## src/rtl/control_unit.sv

```systemverilog
// Multicycle CPU control FSM: fetch/decode/execute sequencing with wait-counted
// memory reads and a two-source exception path (bad opcode, arithmetic overflow).
module control_unit (
  input  logic       clock,
  input  logic       reset,
  input  logic [5:0] OPCODE,
  input  logic [5:0] FUNCT,
  input  logic       Overflow,
  input  logic       EQ,
  output logic       PCWrite,
  output logic       MemWrite,
  output logic       IRWrite,
  output logic       RegWrite,
  output logic       ABWrite,
  output logic       ALUOutControl,
  output logic       MDRWrite,
  output logic       EPCWrite,
  output logic [2:0] ALU_Control,
  output logic       ALUSrcA,
  output logic [1:0] ALUSrcB,
  output logic [2:0] IorD,
  output logic [2:0] PCSource,
  output logic [2:0] RegDst,
  output logic [2:0] DataSrc,
  output logic [1:0] ExcpCtrl,
  output logic [4:0] State
);

  typedef enum logic [4:0] {
    S_FETCH      = 5'd0,
    S_DECODE     = 5'd1,
    S_R_EXEC     = 5'd2,
    S_R_WB       = 5'd3,
    S_ADDI_EXEC  = 5'd4,
    S_I_WB       = 5'd5,
    S_MEM_ADDR   = 5'd6,
    S_LW_READ    = 5'd7,
    S_LW_WB      = 5'd8,
    S_SW_WRITE   = 5'd9,
    S_BRANCH     = 5'd10,
    S_LUI        = 5'd11,
    S_JUMP       = 5'd12,
    S_EXC_OPCODE = 5'd13,
    S_EXC_OVF    = 5'd14,
    S_EXC_READ   = 5'd15,
    S_EXC_JUMP   = 5'd16
  } state_t;

  localparam logic [5:0] OP_RTYPE = 6'h00;
  localparam logic [5:0] OP_ADDI  = 6'h08;
  localparam logic [5:0] OP_LW    = 6'h23;
  localparam logic [5:0] OP_SW    = 6'h2B;
  localparam logic [5:0] OP_BEQ   = 6'h04;
  localparam logic [5:0] OP_BNE   = 6'h05;
  localparam logic [5:0] OP_LUI   = 6'h0F;
  localparam logic [5:0] OP_J     = 6'h02;

  localparam logic [5:0] FN_ADD = 6'h20;
  localparam logic [5:0] FN_SUB = 6'h22;
  localparam logic [5:0] FN_AND = 6'h24;

  localparam logic [2:0] ALU_PASS = 3'b000;
  localparam logic [2:0] ALU_ADD  = 3'b001;
  localparam logic [2:0] ALU_SUB  = 3'b010;
  localparam logic [2:0] ALU_AND  = 3'b011;

  localparam logic [1:0] LAST_WAIT = 2'd2;

  state_t     state;
  state_t     next_state;
  logic [1:0] wait_cnt;
  logic       exc_ovf;

  function automatic logic funct_supported(input logic [5:0] fn);
    return (fn == FN_ADD) || (fn == FN_SUB) || (fn == FN_AND);
  endfunction

  // exc_ovf remembers which exception is being serviced so ExcpCtrl holds through EXC_READ
  always_ff @(posedge clock or negedge reset) begin
    if (!reset) begin
      state    <= S_FETCH;
      wait_cnt <= 2'd0;
      exc_ovf  <= 1'b0;
    end else begin
      state    <= next_state;
      wait_cnt <= (next_state != state) ? 2'd0 : wait_cnt + 2'd1;
      if (state == S_EXC_OPCODE)
        exc_ovf <= 1'b0;
      else if (state == S_EXC_OVF)
        exc_ovf <= 1'b1;
    end
  end

  always_comb begin
    next_state = state;
    case (state)
      S_FETCH:     if (wait_cnt == LAST_WAIT) next_state = S_DECODE;
      S_DECODE: begin
        case (OPCODE)
          OP_RTYPE:      next_state = funct_supported(FUNCT) ? S_R_EXEC : S_EXC_OPCODE;
          OP_ADDI:       next_state = S_ADDI_EXEC;
          OP_LW, OP_SW:  next_state = S_MEM_ADDR;
          OP_BEQ, OP_BNE: next_state = S_BRANCH;
          OP_LUI:        next_state = S_LUI;
          OP_J:          next_state = S_JUMP;
          default:       next_state = S_EXC_OPCODE;
        endcase
      end
      S_R_EXEC:    next_state = (!Overflow || FUNCT == FN_AND) ? S_R_WB : S_EXC_OVF;
      S_ADDI_EXEC: next_state = Overflow ? S_EXC_OVF : S_I_WB;
      S_MEM_ADDR:  next_state = (OPCODE == OP_SW) ? S_SW_WRITE : S_LW_READ;
      S_LW_READ:   if (wait_cnt == LAST_WAIT) next_state = S_LW_WB;
      S_EXC_OPCODE, S_EXC_OVF: next_state = S_EXC_READ;
      S_EXC_READ:  if (wait_cnt == LAST_WAIT) next_state = S_EXC_JUMP;
      default:     next_state = S_FETCH;
    endcase
  end

  // Branch and R-type outputs also look at EQ/FUNCT, which are stable for the instruction
  always_comb begin
    PCWrite       = 1'b0;
    MemWrite      = 1'b0;
    IRWrite       = 1'b0;
    RegWrite      = 1'b0;
    ABWrite       = 1'b0;
    ALUOutControl = 1'b0;
    MDRWrite      = 1'b0;
    EPCWrite      = 1'b0;
    ALU_Control   = ALU_PASS;
    ALUSrcA       = 1'b0;
    ALUSrcB       = 2'b00;
    IorD          = 3'b000;
    PCSource      = 3'b000;
    RegDst        = 3'b000;
    DataSrc       = 3'b000;
    ExcpCtrl      = 2'b00;
    case (state)
      S_FETCH: begin
        ALUSrcB     = 2'b01;
        ALU_Control = ALU_ADD;
        PCWrite     = (wait_cnt == LAST_WAIT);
        IRWrite     = (wait_cnt == LAST_WAIT);
      end
      S_DECODE: begin
        ABWrite       = 1'b1;
        ALUSrcB       = 2'b11;
        ALU_Control   = ALU_ADD;
        ALUOutControl = 1'b1;
      end
      S_R_EXEC: begin
        ALUSrcA       = 1'b1;
        ALUOutControl = 1'b1;
        case (FUNCT)
          FN_SUB:  ALU_Control = ALU_SUB;
          FN_AND:  ALU_Control = ALU_AND;
          default: ALU_Control = ALU_ADD;
        endcase
      end
      S_R_WB: begin
        RegWrite = 1'b1;
        RegDst   = 3'b001;
      end
      S_ADDI_EXEC, S_MEM_ADDR: begin
        ALUSrcA       = 1'b1;
        ALUSrcB       = 2'b10;
        ALU_Control   = ALU_ADD;
        ALUOutControl = 1'b1;
      end
      S_I_WB:      RegWrite = 1'b1;
      S_LW_READ: begin
        IorD     = 3'b001;
        MDRWrite = (wait_cnt == LAST_WAIT);
      end
      S_LW_WB: begin
        RegWrite = 1'b1;
        DataSrc  = 3'b001;
      end
      S_SW_WRITE: begin
        IorD     = 3'b001;
        MemWrite = 1'b1;
      end
      S_BRANCH: begin
        ALUSrcA     = 1'b1;
        ALU_Control = ALU_SUB;
        PCSource    = 3'b001;
        PCWrite     = (OPCODE == OP_BEQ) ? EQ : !EQ;
      end
      S_LUI: begin
        RegWrite = 1'b1;
        DataSrc  = 3'b010;
      end
      S_JUMP: begin
        PCSource = 3'b010;
        PCWrite  = 1'b1;
      end
      S_EXC_OPCODE, S_EXC_OVF: begin
        ALUSrcB     = 2'b01;
        ALU_Control = ALU_SUB;
        EPCWrite    = 1'b1;
        ExcpCtrl    = (state == S_EXC_OVF) ? 2'b01 : 2'b00;
      end
      S_EXC_READ: begin
        IorD     = 3'b010;
        MDRWrite = (wait_cnt == LAST_WAIT);
        ExcpCtrl = exc_ovf ? 2'b01 : 2'b00;
      end
      S_EXC_JUMP: begin
        PCSource = 3'b011;
        PCWrite  = 1'b1;
      end
      default: ;
    endcase
  end

  assign State = state;

endmodule

```

## config.mk

```make
export PLATFORM = asap7
export DESIGN_NAME = control_unit
export DESIGN_NICKNAME = d
export VERILOG_FILES = /design/src/rtl/control_unit.sv
export SDC_FILE = /design/constraint.sdc
export NUM_CORES = 1
export LEC_CHECK = 0
export ABC_AREA = 0
export BUFFER_PORTS_ARGS = -buffer_cell BUFx2_ASAP7_75t_R
export CORE_ASPECT_RATIO = 0.6
export CORE_MARGIN = 1
export CORE_UTILIZATION = 35
export CORNER = BC
export DETAILED_ROUTE_END_ITERATION = 12
export PLACE_DENSITY = 0.66
export REMOVE_ABC_BUFFERS = 1
export SYNTH_ARGS = -nofsm -noshare
export SYNTH_HDL_FRONTEND = slang
export SYNTH_SLANG_ARGS = --single-unit
export TNS_END_PERCENT = 50
```

## constraint.sdc

```tcl
# times in ps, capacitances in fF
create_clock -name clock -period 270 [get_ports clock]
set_clock_uncertainty 20 [all_clocks]
set_input_delay 27 -clock clock [delete_from_list [all_inputs] [get_ports clock]]
set_output_delay 27 -clock clock [all_outputs]
set_load 2 [all_outputs]
```

# [After elaboration in Yosys (flattened, before gate mapping)]
# Cells that the tools add are included.
[op_classes] n_lt_le_gt_ge=0 n_addsub=1 n_bitwise=0 reduce_logical=21 eq_ne=28 mux=32 shifts=0 n_div=0 mul=0
[ops] cell="5-bit by 4-bit == test with 1-bit output, second input constant" count=8
[ops] cell="5-bit one-hot mux with 8 select lines" count=1
[ops] cell="6-bit == test, second input constant" count=5
[ops] cell="4-bit one-hot mux with 6 select lines" count=1
[ops] cell="5-bit by 3-bit == test with 1-bit output, second input constant" count=4
[ops] cell="2-bit one-hot mux with 3 select lines" count=3
[ops] cell="4-bit 2-to-1 mux" count=4
[ops] cell="4-bit OR reduction" count=4
[ops] cell="5-bit 2-to-1 mux" count=3
[ops] cell="1-bit 2-to-1 mux" count=14
[ops] cell="2-bit OR reduction" count=7
[ops] cell="6-bit by 3-bit == test with 1-bit output, second input constant" count=2
[ops] cell="6-bit by 4-bit == test with 1-bit output, second input constant" count=2
[ops] cell="2-bit one-hot mux with 2 select lines" count=3
[ops] cell="5-bit by 2-bit == test with 1-bit output, second input constant" count=2
[ops] cell="6-bit by 2-bit == test with 1-bit output, second input constant" count=1
[ops] cell="6-bit logical NOT" count=1
[ops] cell="3-bit OR reduction" count=2
[ops] cell="5-bit by 1-bit == test with 1-bit output, second input constant" count=1
[ops] cell="5-bit == test, second input constant" count=1
[ops] cell="5-bit logical NOT" count=1
[ops] cell="5-bit inequality test" count=1
[ops] cell="1-bit logical OR" count=3
[ops] cell="1-bit one-hot mux with 3 select lines" count=1
[ops] cell="6 further kinds" count=7
[word_totals] mem_bits_ro=0 in_bits=16 mem_bits_rw=0 latch_bits=0 word_cells=85 reg_bits=8 mem_count=0

# [Longest topological paths before layout]
# Gate-level depths: netlist of the first run.
[depth] ltp_word=8 ltp_mapped=8

# [Worst setup path after synthesis of the first run]
# OpenSTA, ideal clock, no wires.
[synth_path] path_type="reg2reg" start="register state[0] (netlist: State[0])" end="register wait_cnt[0]" required_time_ps=235.2 t_arrival_ps=221.6 path_stages_with_launch=9 setup_time_ps=14.8 setup_slack_ps=13.6 n_path_buf=1 cell_sequence="DFFASRHQNx1 XOR2x1 AND3x2 BUFx6f AO221x2 OR4x1 OAI21x1 AND4x1 AND3x2"
[synth_between] elab_chain_cells=5 elab_cells_between_ends=16
[synth_rtl] item="from (decl)" line="69" text="state_t state;"
[synth_rtl] item="from (signal assigned)" line="85" text="state <= next_state;"
[synth_rtl] item="5-bit by 4-bit == test with 1-bit output" line="96" text="case (state)"
[synth_rtl] item="2-bit OR reduction" line="96"
[synth_rtl] item="5-bit one-hot mux with 8 select lines" line="96"
[synth_rtl] item="5-bit inequality test *" line="86" text="wait_cnt <= (next_state != state) ? 2'd0 : wait_cnt + 2'd1;"
[synth_rtl] item="2-bit 2-to-1 mux *" line="86"
[synth_rtl] item="to (signal assigned)" line="86"
[synth_rtl] item="to (decl)" line="71" text="logic [1:0] wait_cnt;"
# Mark *: on every way between the ends. The rest lies on a longest branch, timed or not.
# A chain may end at the register's enable or synchronous reset.

# [Worst setup path after layout of the first run]
[layout_path] start="register state[1] (netlist: State[1])" end="register wait_cnt[0]"
# Same word-level chain as after synthesis.

==> results of run 1 <==
-- cells in the mapped netlist, drive strengths merged, types with 2 or more instances --
cell type / instances / area, um^2
XNOR2: 3 / 0.496
NAND2: 9 / 0.787
XOR2: 2 / 0.335
OR4: 6 / 0.612
AO21: 9 / 0.787
BUF: 19 / 1.72
OR5: 3 / 0.350
OR3: 5 / 0.452
NOR2: 8 / 0.758
OA21: 6 / 0.612
AND4: 9 / 0.933
AO32: 2 / 0.233
AO221: 2 / 0.306
INV: 17 / 0.846
AO22: 2 / 0.262
DFFASRHQN: 8 / 3.03
AND3: 25 / 2.25
OAI21: 2 / 0.233
OA211: 6 / 0.700
AND2: 12 / 1.11
OR2: 3 / 0.262
-- how the worst min path moves through the flow --
stage               startpoint                   to  cells after the start
floorplan                reset   State[0]$_DFF_PN0_                      0
global route             reset   State[1]$_DFF_PN0_                      4
global placement         reset  exc_ovf$_DFFE_PN0P_                      1
finish                   reset   State[1]$_DFF_PN0_                      4
detailed placement       reset  exc_ovf$_DFFE_PN0P_                      1
CTS                      reset   State[1]$_DFF_PN0_                      4
-- cell families after synthesis --
group / synth area share (%)
AOI/OAI and AO/OA: 22.5
other: 0.472
xor gates and xnor gates: 4.49
buffers and inverters: 13.9
and+or+nand+nor: 42.3
DFF: 16.4
-- metal layers --
| metal | global-route usage, % | vias up | wire length (um) |
|---|---|---|---|
| M1 | - | 683 | - |
| M2 | 17.6 | 913 | 176 |
| M3 | 9.23 | 184 | 179 |
| M4 | 3.84 | 31 | 88 |
| M5 | 1.68 | 0 | 17 |
| M6 | 0 | 0 | 0 |
| M7 | 0 | - | 0 |
-- state kept, by name (all words and copies together), names as in the netlist --
signal / count
State: 5
wait_cnt: 2
exc_ovf: 1
-- power groups by stage --
stage / clock [mW] / sequential, mW / combinational [mW]
6_report: 0.0308 / 0.0687 / 0.471
5_1_grt: 0.0330 / 0.0696 / 0.488
4_1_cts: 0.0315 / 0.0718 / 0.458
3_5_place_dp: 0 / 0.0723 / 0.456
3_3_place_gp: 0 / 0.0725 / 0.458
2_1_floorplan: 0 / 0.0997 / 0.303
-- layout make-up --
cell class                      count  area, um^2  area share [%]
Multi-Input combinational cell    122        12.8            55.1
Timing Repair Buffer               57        4.52            19.4
Sequential cell                     8        3.03            13.0
Tap cell                           40        1.17            5.01
Inverter                           17       0.846            3.63
Tie cell                           15       0.656            2.82
Clock buffer                        3       0.219           0.940
-- worst reg2reg max path, stage delays in order (launching register included) --
cell	delay, ps
DFFASRHQNx1	42
BUFx6f	20
XOR2x1	26
AND3x2	19
AO221x2	32
OR4x1	31
OAI21x1	11
AND4x1	25
AND3x2	21
-- stage by stage --
step / power (mW) / TNS [ps] / std cells / utilization (%)
5_1_grt: 0.591 / 0 / 262 / 46.1
2_1_floorplan: 0.402 / -44.4 / 162 / -
3_3_place_gp: 0.531 / 0 / 254 / 44.8
3_5_place_dp: 0.528 / 0 / 254 / 44.8
6_report: 0.571 / 0 / 262 / 46.1
4_1_cts: 0.561 / 0 / 260 / 45.7
-- repair_timing --
action	CTS	global route
setup endpoints to repair	0	1
setup buffers	0	2
hold buffers	3	0
hold endpoints to repair	8	0
==> results.json, run 1 <==
{
  "status": "completed",
  "core_area_um2": 50.4,
  "cp_num_buf_inv": 1,
  "drv_cap": 0,
  "path_class": "flip-flop to flip-flop",
  "avgSynthCellArea_um2": 0.110,
  "critical_path.cell_chain": "BUFx6f -> XOR2x1 -> AND3x2 -> AO221x2 -> OR4x1 -> OAI21x1 -> AND4x1 -> AND3x2",
  "drt_iter0_markers": 88,
  "pre_cts_ws_ps": 8.53,
  "async_flop_share_pct": 100,
  "grt_pass1_wl_um": 724,
  "crit_path_end_kind": "flip-flop",
  "antenna_cells": 0,
  "row_count": 20,
  "hold_viol_final": 0,
  "r2r_end": "wait_cnt[0]$_DFF_PN0_",
  "die_x_um": 11.4,
  "wl_per_cell_um": 1.76,
  "placedInstanceArea_um2": 22.6,
  "fmax_ghz": 3.84,
  "worstPathRequired_ps": 264,
  "power.share.clock_pct": 5.4,
  "nets": 240,
  "critPathTopFamily": "simple AND/OR/NAND/NOR gates",
  "cpMostUsedCell": "AND3x2",
  "cts_sinks": 8,
  "ys_warn_count": 1,
  "crit_fanout": 12,
  "startpoint": "State[1]$_DFF_PN0_",
  "ys_seq_area_share_pct": 16.4,
  "grt.overflow.total": 0,
  "finalCritPeriodShare_pct": 96.6,
  "p_per_area_mw_per_mm2": 24500,
  "slew_headroom_pct": 86.3,
  "viasPerCell": 6.91,
  "grt_usage_pct": 6.48,
  "max_stage_delay_ps": 42,
  "endpoint": "wait_cnt[0]$_DFF_PN0_",
  "cpMaxStageDelayCell": "DFFASRHQNx1",
  "io_buffers": 41,
  "layout_commonest_cell": "BUFx2",
  "grt_pass1_vias": 1515,
  "synth_cell_types": 45,
  "io_pins": 49,
  "layout_common_cells": "47 x BUFx2, 21 x AND3x1, 13 x INVx1",
  "r2r_start": "State[1]$_DFF_PN0_",
  "path_depth": 8,
  "fillCellCount": 265,
  "finalWeightedCongestion": 0.535,
  "clock_latency_ps": 29,
  "netSwitchingPower_uw": 264,
  "dp_hpwl_um": 384,
  "ys_ff_latch": 8,
  "worst_slack_ps": 9.30,
  "drc": 0,
  "power.switching_fraction_pct": 46.2,
  "fin_hold_ws_ps": 10.1,
  "areaGrowthSynthToFinish_pct": 25.7,
  "vdd_drop_max_mv": 5.92,
  "cts_tree": "done",
  "grt_max_degree": 14,
  "period_needed_ps": 261,
  "via_count": 1811,
  "pwr-share-seq_pct": 12.0,
  "drtAntennaViolNets": 0,
  "drive_gt1_share_pct": 46.8,
  "fin_area_um2": 23.3,
  "synth_flop_cell": "DFFASRHQNx1",
  "arrival_ps": 255,
  "p_leak_nw": 15.1,
  "reg2reg_slack_ps": 9,
  "reg2reg_depth": 8,
  "tightest_slew_ps": 43.8,
  "crit_path_start_kind": "flip-flop",
  "routed_wl_um": 461,
  "clk_pin_slew_worst_paths_ps": 13,
  "maxSlewViolCount": 0,
  "cts_inserted_buffers": 3,
  "final-setup-viol-count": 0,
  "die_y_um": 7.63,
  "cts-root-buf": "BUFx2",
  "cts_htree_levels": 1,
  "die_area_um2": 87.0,
  "p_comb_share_pct": 82.6,
  "cts.path.max_buffers": 2,
  "start_util_pct": 36.7,
  "grt_setup_unrepaired": "no",
  "min_path_type": "input port to asynchronous set/reset pin",
  "drt-pass1-iter-count": 3,
  "synthCells": 168,
  "synth_area_um2": 18.5,
  "post_cts_resized": 0,
  "internal_power_uw": 307
}
No activity file was read; power rests on OpenSTA's default activity.
==> run 2, diff against run 1 <==
- clock period: 270 -> 254 ps (I/O delays scaled with it)
==> results.json, run 2 (synthesized netlist as in run 1, its figures left out) <==
{
  "worst_slack_ps": -3.56,
  "cts_tree": "done",
  "drc": 0,
  "slew_headroom_pct": 85.1,
  "crit_path_start_kind": "flip-flop",
  "p_leak_nw": 16.8,
  "min_path_type": "input port to asynchronous set/reset pin",
  "drt-pass1-iter-count": 2,
  "die_x_um": 11.4,
  "maxSlewViolCount": 0,
  "core_area_um2": 50.4,
  "start_util_pct": 36.7,
  "arrival_ps": 252,
  "dp_hpwl_um": 381,
  "cts_inserted_buffers": 3,
  "layout_common_cells": "48 x BUFx2, 24 x BUFx3, 21 x AND3x1",
  "drtAntennaViolNets": 0,
  "setup-tns-final_ps": -6.08,
  "hold_viol_final": 0,
  "grt_pass1_vias": 1591,
  "final-setup-viol-count": 2,
  "clk_pin_slew_worst_paths_ps": 12,
  "die_y_um": 7.63,
  "finalCritPeriodShare_pct": 101,
  "clock_latency_ps": 28,
  "drv_cap": 0,
  "path_class": "flip-flop to flip-flop",
  "die_area_um2": 87.0,
  "cp_num_buf_inv": 0,
  "max_stage_delay_ps": 58,
  "violations": "negative setup slack",
  "worstPathRequired_ps": 248,
  "cts.path.max_buffers": 2,
  "fillCellCount": 288,
  "layout.area.seq_um2": 3.03,
  "multi_input_comb_area_um2": 12.9,
  "grt_max_degree": 15,
  "grt_setup_unrepaired": "yes",
  "largest_reg_flops": 5,
  "status": "finished with violations",
  "period_needed_ps": 258,
  "p_per_area_mw_per_mm2": 26700,
  "pre_cts_ws_ps": 0.807,
  "fin_area_um2": 24.9,
  "fmax_ghz": 3.88,
  "grt_pass1_wl_um": 737,
  "vdd_drop_max_mv": 6.83,
  "crit_fanout": 6,
  "grt_usage_pct": 6.53,
  "placedInstanceArea_um2": 23.1,
  "wl_per_cell_um": 1.72,
  "cts_htree_levels": 1,
  "tightest_slew_ps": 47.8,
  "io_buffers": 41,
  "io_pins": 49,
  "row_count": 20,
  "layout_commonest_cell": "BUFx2",
  "cts_sinks": 8,
  "p_total_uw": 667,
  "critical_path.cell_chain": "NOR2x1 -> AND3x4 -> AO221x2 -> OR4x1 -> OAI21x1 -> AND4x1 -> AND3x2",
  "areaGrowthSynthToFinish_pct": 34.6,
  "antenna_cells": 0,
  "drt_iter0_markers": 30,
  "via_count": 1845,
  "viasPerCell": 6.61,
  "drive_gt1_share_pct": 50.6,
  "routed_wl_um": 481,
  "nets": 257,
  "grt.overflow.total": 0,
  "cpMaxStageDelayCell": "DFFASRHQNx1",
  "critPathTopFamily": "simple AND/OR/NAND/NOR gates",
  "crit_path_end_kind": "flip-flop",
  "finalWeightedCongestion": 0.574,
  "cts-root-buf": "BUFx2"
}
run 2: cell types whose count changed in the layout (fill, tap and decap cells not counted):
cell	previous run	this run
AND3x2	4	3
BUFx6f	3	4
BUFx4f	0	1
AND3x4	0	1
BUFx3	10	24
BUFx2	47	48
run 2: worst min-delay path: stages:
cell	delay [ps]
BUFx2	10
BUFx2	11
BUFx2	11
BUFx2	20
run 2: metrics by stage:
stage	cells	hold WS (ps)	util, %
after floorplan	162	-11.5	-
after global placement	259	10.5	45.8
after detailed placement	259	10.6	45.8
after CTS	270	8.41	47.7
after global routing	279	8.19	49.4
final	279	8.08	49.4
run 2: routing by layer:
layer  routed length [um]  part of all wire, %  vias to the layer above  global-route usage, %
M1                      -                    -                      717                      -
M2                    204                   42                      960                   18.0
M3                    197                   41                      137                   10.0
M4                     63                   13                       31                   2.66
M5                     16                  3.3                        0                   1.63
M6                      0                    0                        0                      0
M7                      0                    0                        -                      0
run 2: worst paths after layout:
check,endpoint,cells after the start,start,slack [ps]
min in group clock,State[0]$_DFF_PN0_,4,Overflow,18
setup / recovery,wait_cnt[0]$_DFF_PN0_,7,State[3]$_DFF_PN0_,-4
setup reg to reg,wait_cnt[0]$_DFF_PN0_,7,State[3]$_DFF_PN0_,-4
hold reg to reg,exc_ovf$_DFFE_PN0P_,1,exc_ovf$_DFFE_PN0P_,26
max in group asynchronous,State[2]$_DFF_PN0_,4,reset,194
hold / removal,exc_ovf$_DFFE_PN0P_,4,reset,8
run 2: area by class of cell:
class | count | share of cell area, %
multi-input cells | 122 | 51.9
repair buffers | 74 | 24.4
flip-flops and latches | 8 | 12.2
well taps | 40 | 4.68
inverters | 17 | 3.39
tie cells | 15 | 2.63
clock buffers | 3 | 0.877
run 2: what timing repair did:
item,4_1_cts,5_1_grt
endpoints found under the hold margin,8,0
pin swaps,0,3
setup endpoints to repair,3,4
gates resized for setup,1,1
hold buffers,3,0
setup buffers,5,9
run 2: report_power, final:
group | leakage, nW | switching, mW | internal (mW)
clock | 0.130 | 0.0165 | 0.0158
sequential | 0.848 | 0.0155 | 0.0587
combinational | 15.8 | 0.263 | 0.297
total | 16.8 | 0.295 | 0.372
==> run 3, diff against run 2 <==
- BUFFER_PORTS_ARGS: -buffer_cell BUFx2_ASAP7_75t_R -> -buffer_cell BUFx3_ASAP7_75t_R
- CORE_MARGIN: 1 -> not set
==> results.json, run 3 (synthesized netlist as in run 1, its figures left out) <==
{
  "status": "finished with violations",
  "violations": "negative setup slack",
  "vdd_drop_max_mv": 6.95,
  "reg2reg_slack_ps": -1,
  "p_leak_nw": 18.2,
  "reg2reg_depth": 9,
  "drv_cap": 0,
  "finalCritPeriodShare_pct": 100,
  "multi_input_comb_area_um2": 13.0,
  "cts_inserted_buffers": 3,
  "cts-root-buf": "BUFx2",
  "drtAntennaViolNets": 0,
  "layout_common_cells": "62 x BUFx3, 20 x AND3x1, 13 x INVx1",
  "startpoint": "State[1]$_DFF_PN0_",
  "io_pins": 49,
  "slew_headroom_pct": 86.8,
  "fmax_ghz": 3.92,
  "tightest_slew_ps": 42.4,
  "fillCellCount": 300,
  "period_needed_ps": 255,
  "critical_path.cell_chain": "BUFx6f -> BUFx3 -> NOR2x2 -> AND2x2 -> AO221x2 -> OR4x1 -> OAI21x1 -> AND4x1 -> AND3x2",
  "r2r_end": "wait_cnt[1]$_DFF_PN0_",
  "fin_hold_ws_ps": 7.01,
  "finalWeightedCongestion": 0.584,
  "die_area_um2": 87.0,
  "start_util_pct": 36.7,
  "path_class": "flip-flop to flip-flop",
  "cpMaxStageDelayCell": "DFFASRHQNx1",
  "worstPathRequired_ps": 249,
  "core_area_um2": 50.4,
  "cts_htree_levels": 1,
  "antenna_cells": 0,
  "p_total_uw": 703,
  "drt-pass1-iter-count": 2,
  "drc": 0,
  "viasPerCell": 6.72,
  "cts.path.max_buffers": 2,
  "grt_setup_unrepaired": "yes",
  "arrival_ps": 250,
  "worst_slack_ps": -1.19,
  "clock_latency_ps": 28,
  "grt_pass1_vias": 1675,
  "clk_pin_slew_worst_paths_ps": 12,
  "via_count": 1867,
  "grt_max_degree": 12,
  "layout_commonest_cell": "BUFx3",
  "min_path_type": "input port to asynchronous set/reset pin",
  "final-setup-viol-count": 2,
  "final_util_pct": 51.0,
  "endpoint": "wait_cnt[1]$_DFF_PN0_",
  "layout.area.seq_um2": 3.03,
  "wl_per_cell_um": 1.86,
  "fin_area_um2": 25.7,
  "areaGrowthSynthToFinish_pct": 39.0,
  "routed_wl_um": 518,
  "grt_usage_pct": 7.15,
  "cts_sinks": 8,
  "maxSlewViolCount": 0,
  "dp_hpwl_um": 407,
  "max_stage_delay_ps": 46,
  "die_y_um": 7.63,
  "die_x_um": 11.4,
  "drt_iter0_markers": 49,
  "grt_pass1_wl_um": 795,
  "placedInstanceArea_um2": 23.9,
  "hold_viol_final": 0,
  "p_per_area_mw_per_mm2": 27300,
  "cts_tree": "done",
  "io_buffers": 41,
  "crit_path_start_kind": "flip-flop",
  "r2r_start": "State[1]$_DFF_PN0_",
  "row_count": 20,
  "grt.overflow.total": 0,
  "setup-tns-final_ps": -2.31,
  "nets": 256,
  "drive_gt1_share_pct": 50.8,
  "largest_reg_flops": 5,
  "crit_path_end_kind": "flip-flop",
  "crit_fanout": 6
}
==> run 3: cell count changes in the layout (fill, tap and decap cells not counted), sizes merged <==
cell  before  now
BUF       77   76
==> run 3: repair_timing <==
| action | in CTS | in global routing |
|---|---|---|
| setup endpoints to repair | 5 | 4 |
| endpoints found under the hold margin | 8 | 0 |
| resized for setup | 3 | 6 |
| cloned | 0 | 0 |
| pin swaps | 1 | 2 |
| setup buffers | 8 | 3 |
| hold buffers | 3 | 0 |
==> run 3: per-layer routing <==
layer  wire [um]  track usage, %
M2           228            19.0
M3           205            11.2
M4            65            3.27
M5            19            1.98
M6             0               0
M7             0               0
==> run 3: worst min path at each step <==
stage / startpoint / cells after the start / endpoint / slack [ps]
2_1_floorplan: reset / 0 / State[0]$_DFF_PN0_ / -12
3_3_place_gp: reset / 1 / exc_ovf$_DFFE_PN0P_ / 8
3_5_place_dp: reset / 1 / exc_ovf$_DFFE_PN0P_ / 8
4_1_cts: reset / 4 / exc_ovf$_DFFE_PN0P_ / 8
5_1_grt: reset / 4 / exc_ovf$_DFFE_PN0P_ / 7
6_report: reset / 4 / exc_ovf$_DFFE_PN0P_ / 7
==> run 3: metrics by stage <==
step | setup WS [ps] | instances
2_1_floorplan | -38.2 | 162
3_3_place_gp | 0.339 | 261
3_5_place_dp | -1.88 | 261
4_1_cts | -0.0547 | 275
5_1_grt | -5.65 | 278
6_report | -1.19 | 278
==> run 3: critical path: cells and delay by family (launching register included) <==
family,cells,cell delay (ps)
simple gates,5,102
compound gates,2,37
buf+inv,2,34
flops,1,46
==> run 3: cell type report <==
class,count,area share (%)
Multi-Input combinational cell,122,50.5
Timing Repair Buffer,73,26.5
Sequential cell,8,11.8
Tap cell,40,4.53
Inverter,17,3.29
Tie cell,15,2.55
Clock buffer,3,0.850
==> run 3: power breakdown <==
| part | internal (mW) | switching, mW | total, mW |
|---|---|---|---|
| registers | 0.0587 | 0.0142 | 0.0729 |
| logic | 0.324 | 0.273 | 0.597 |
| clock network | 0.0158 | 0.0166 | 0.0325 |
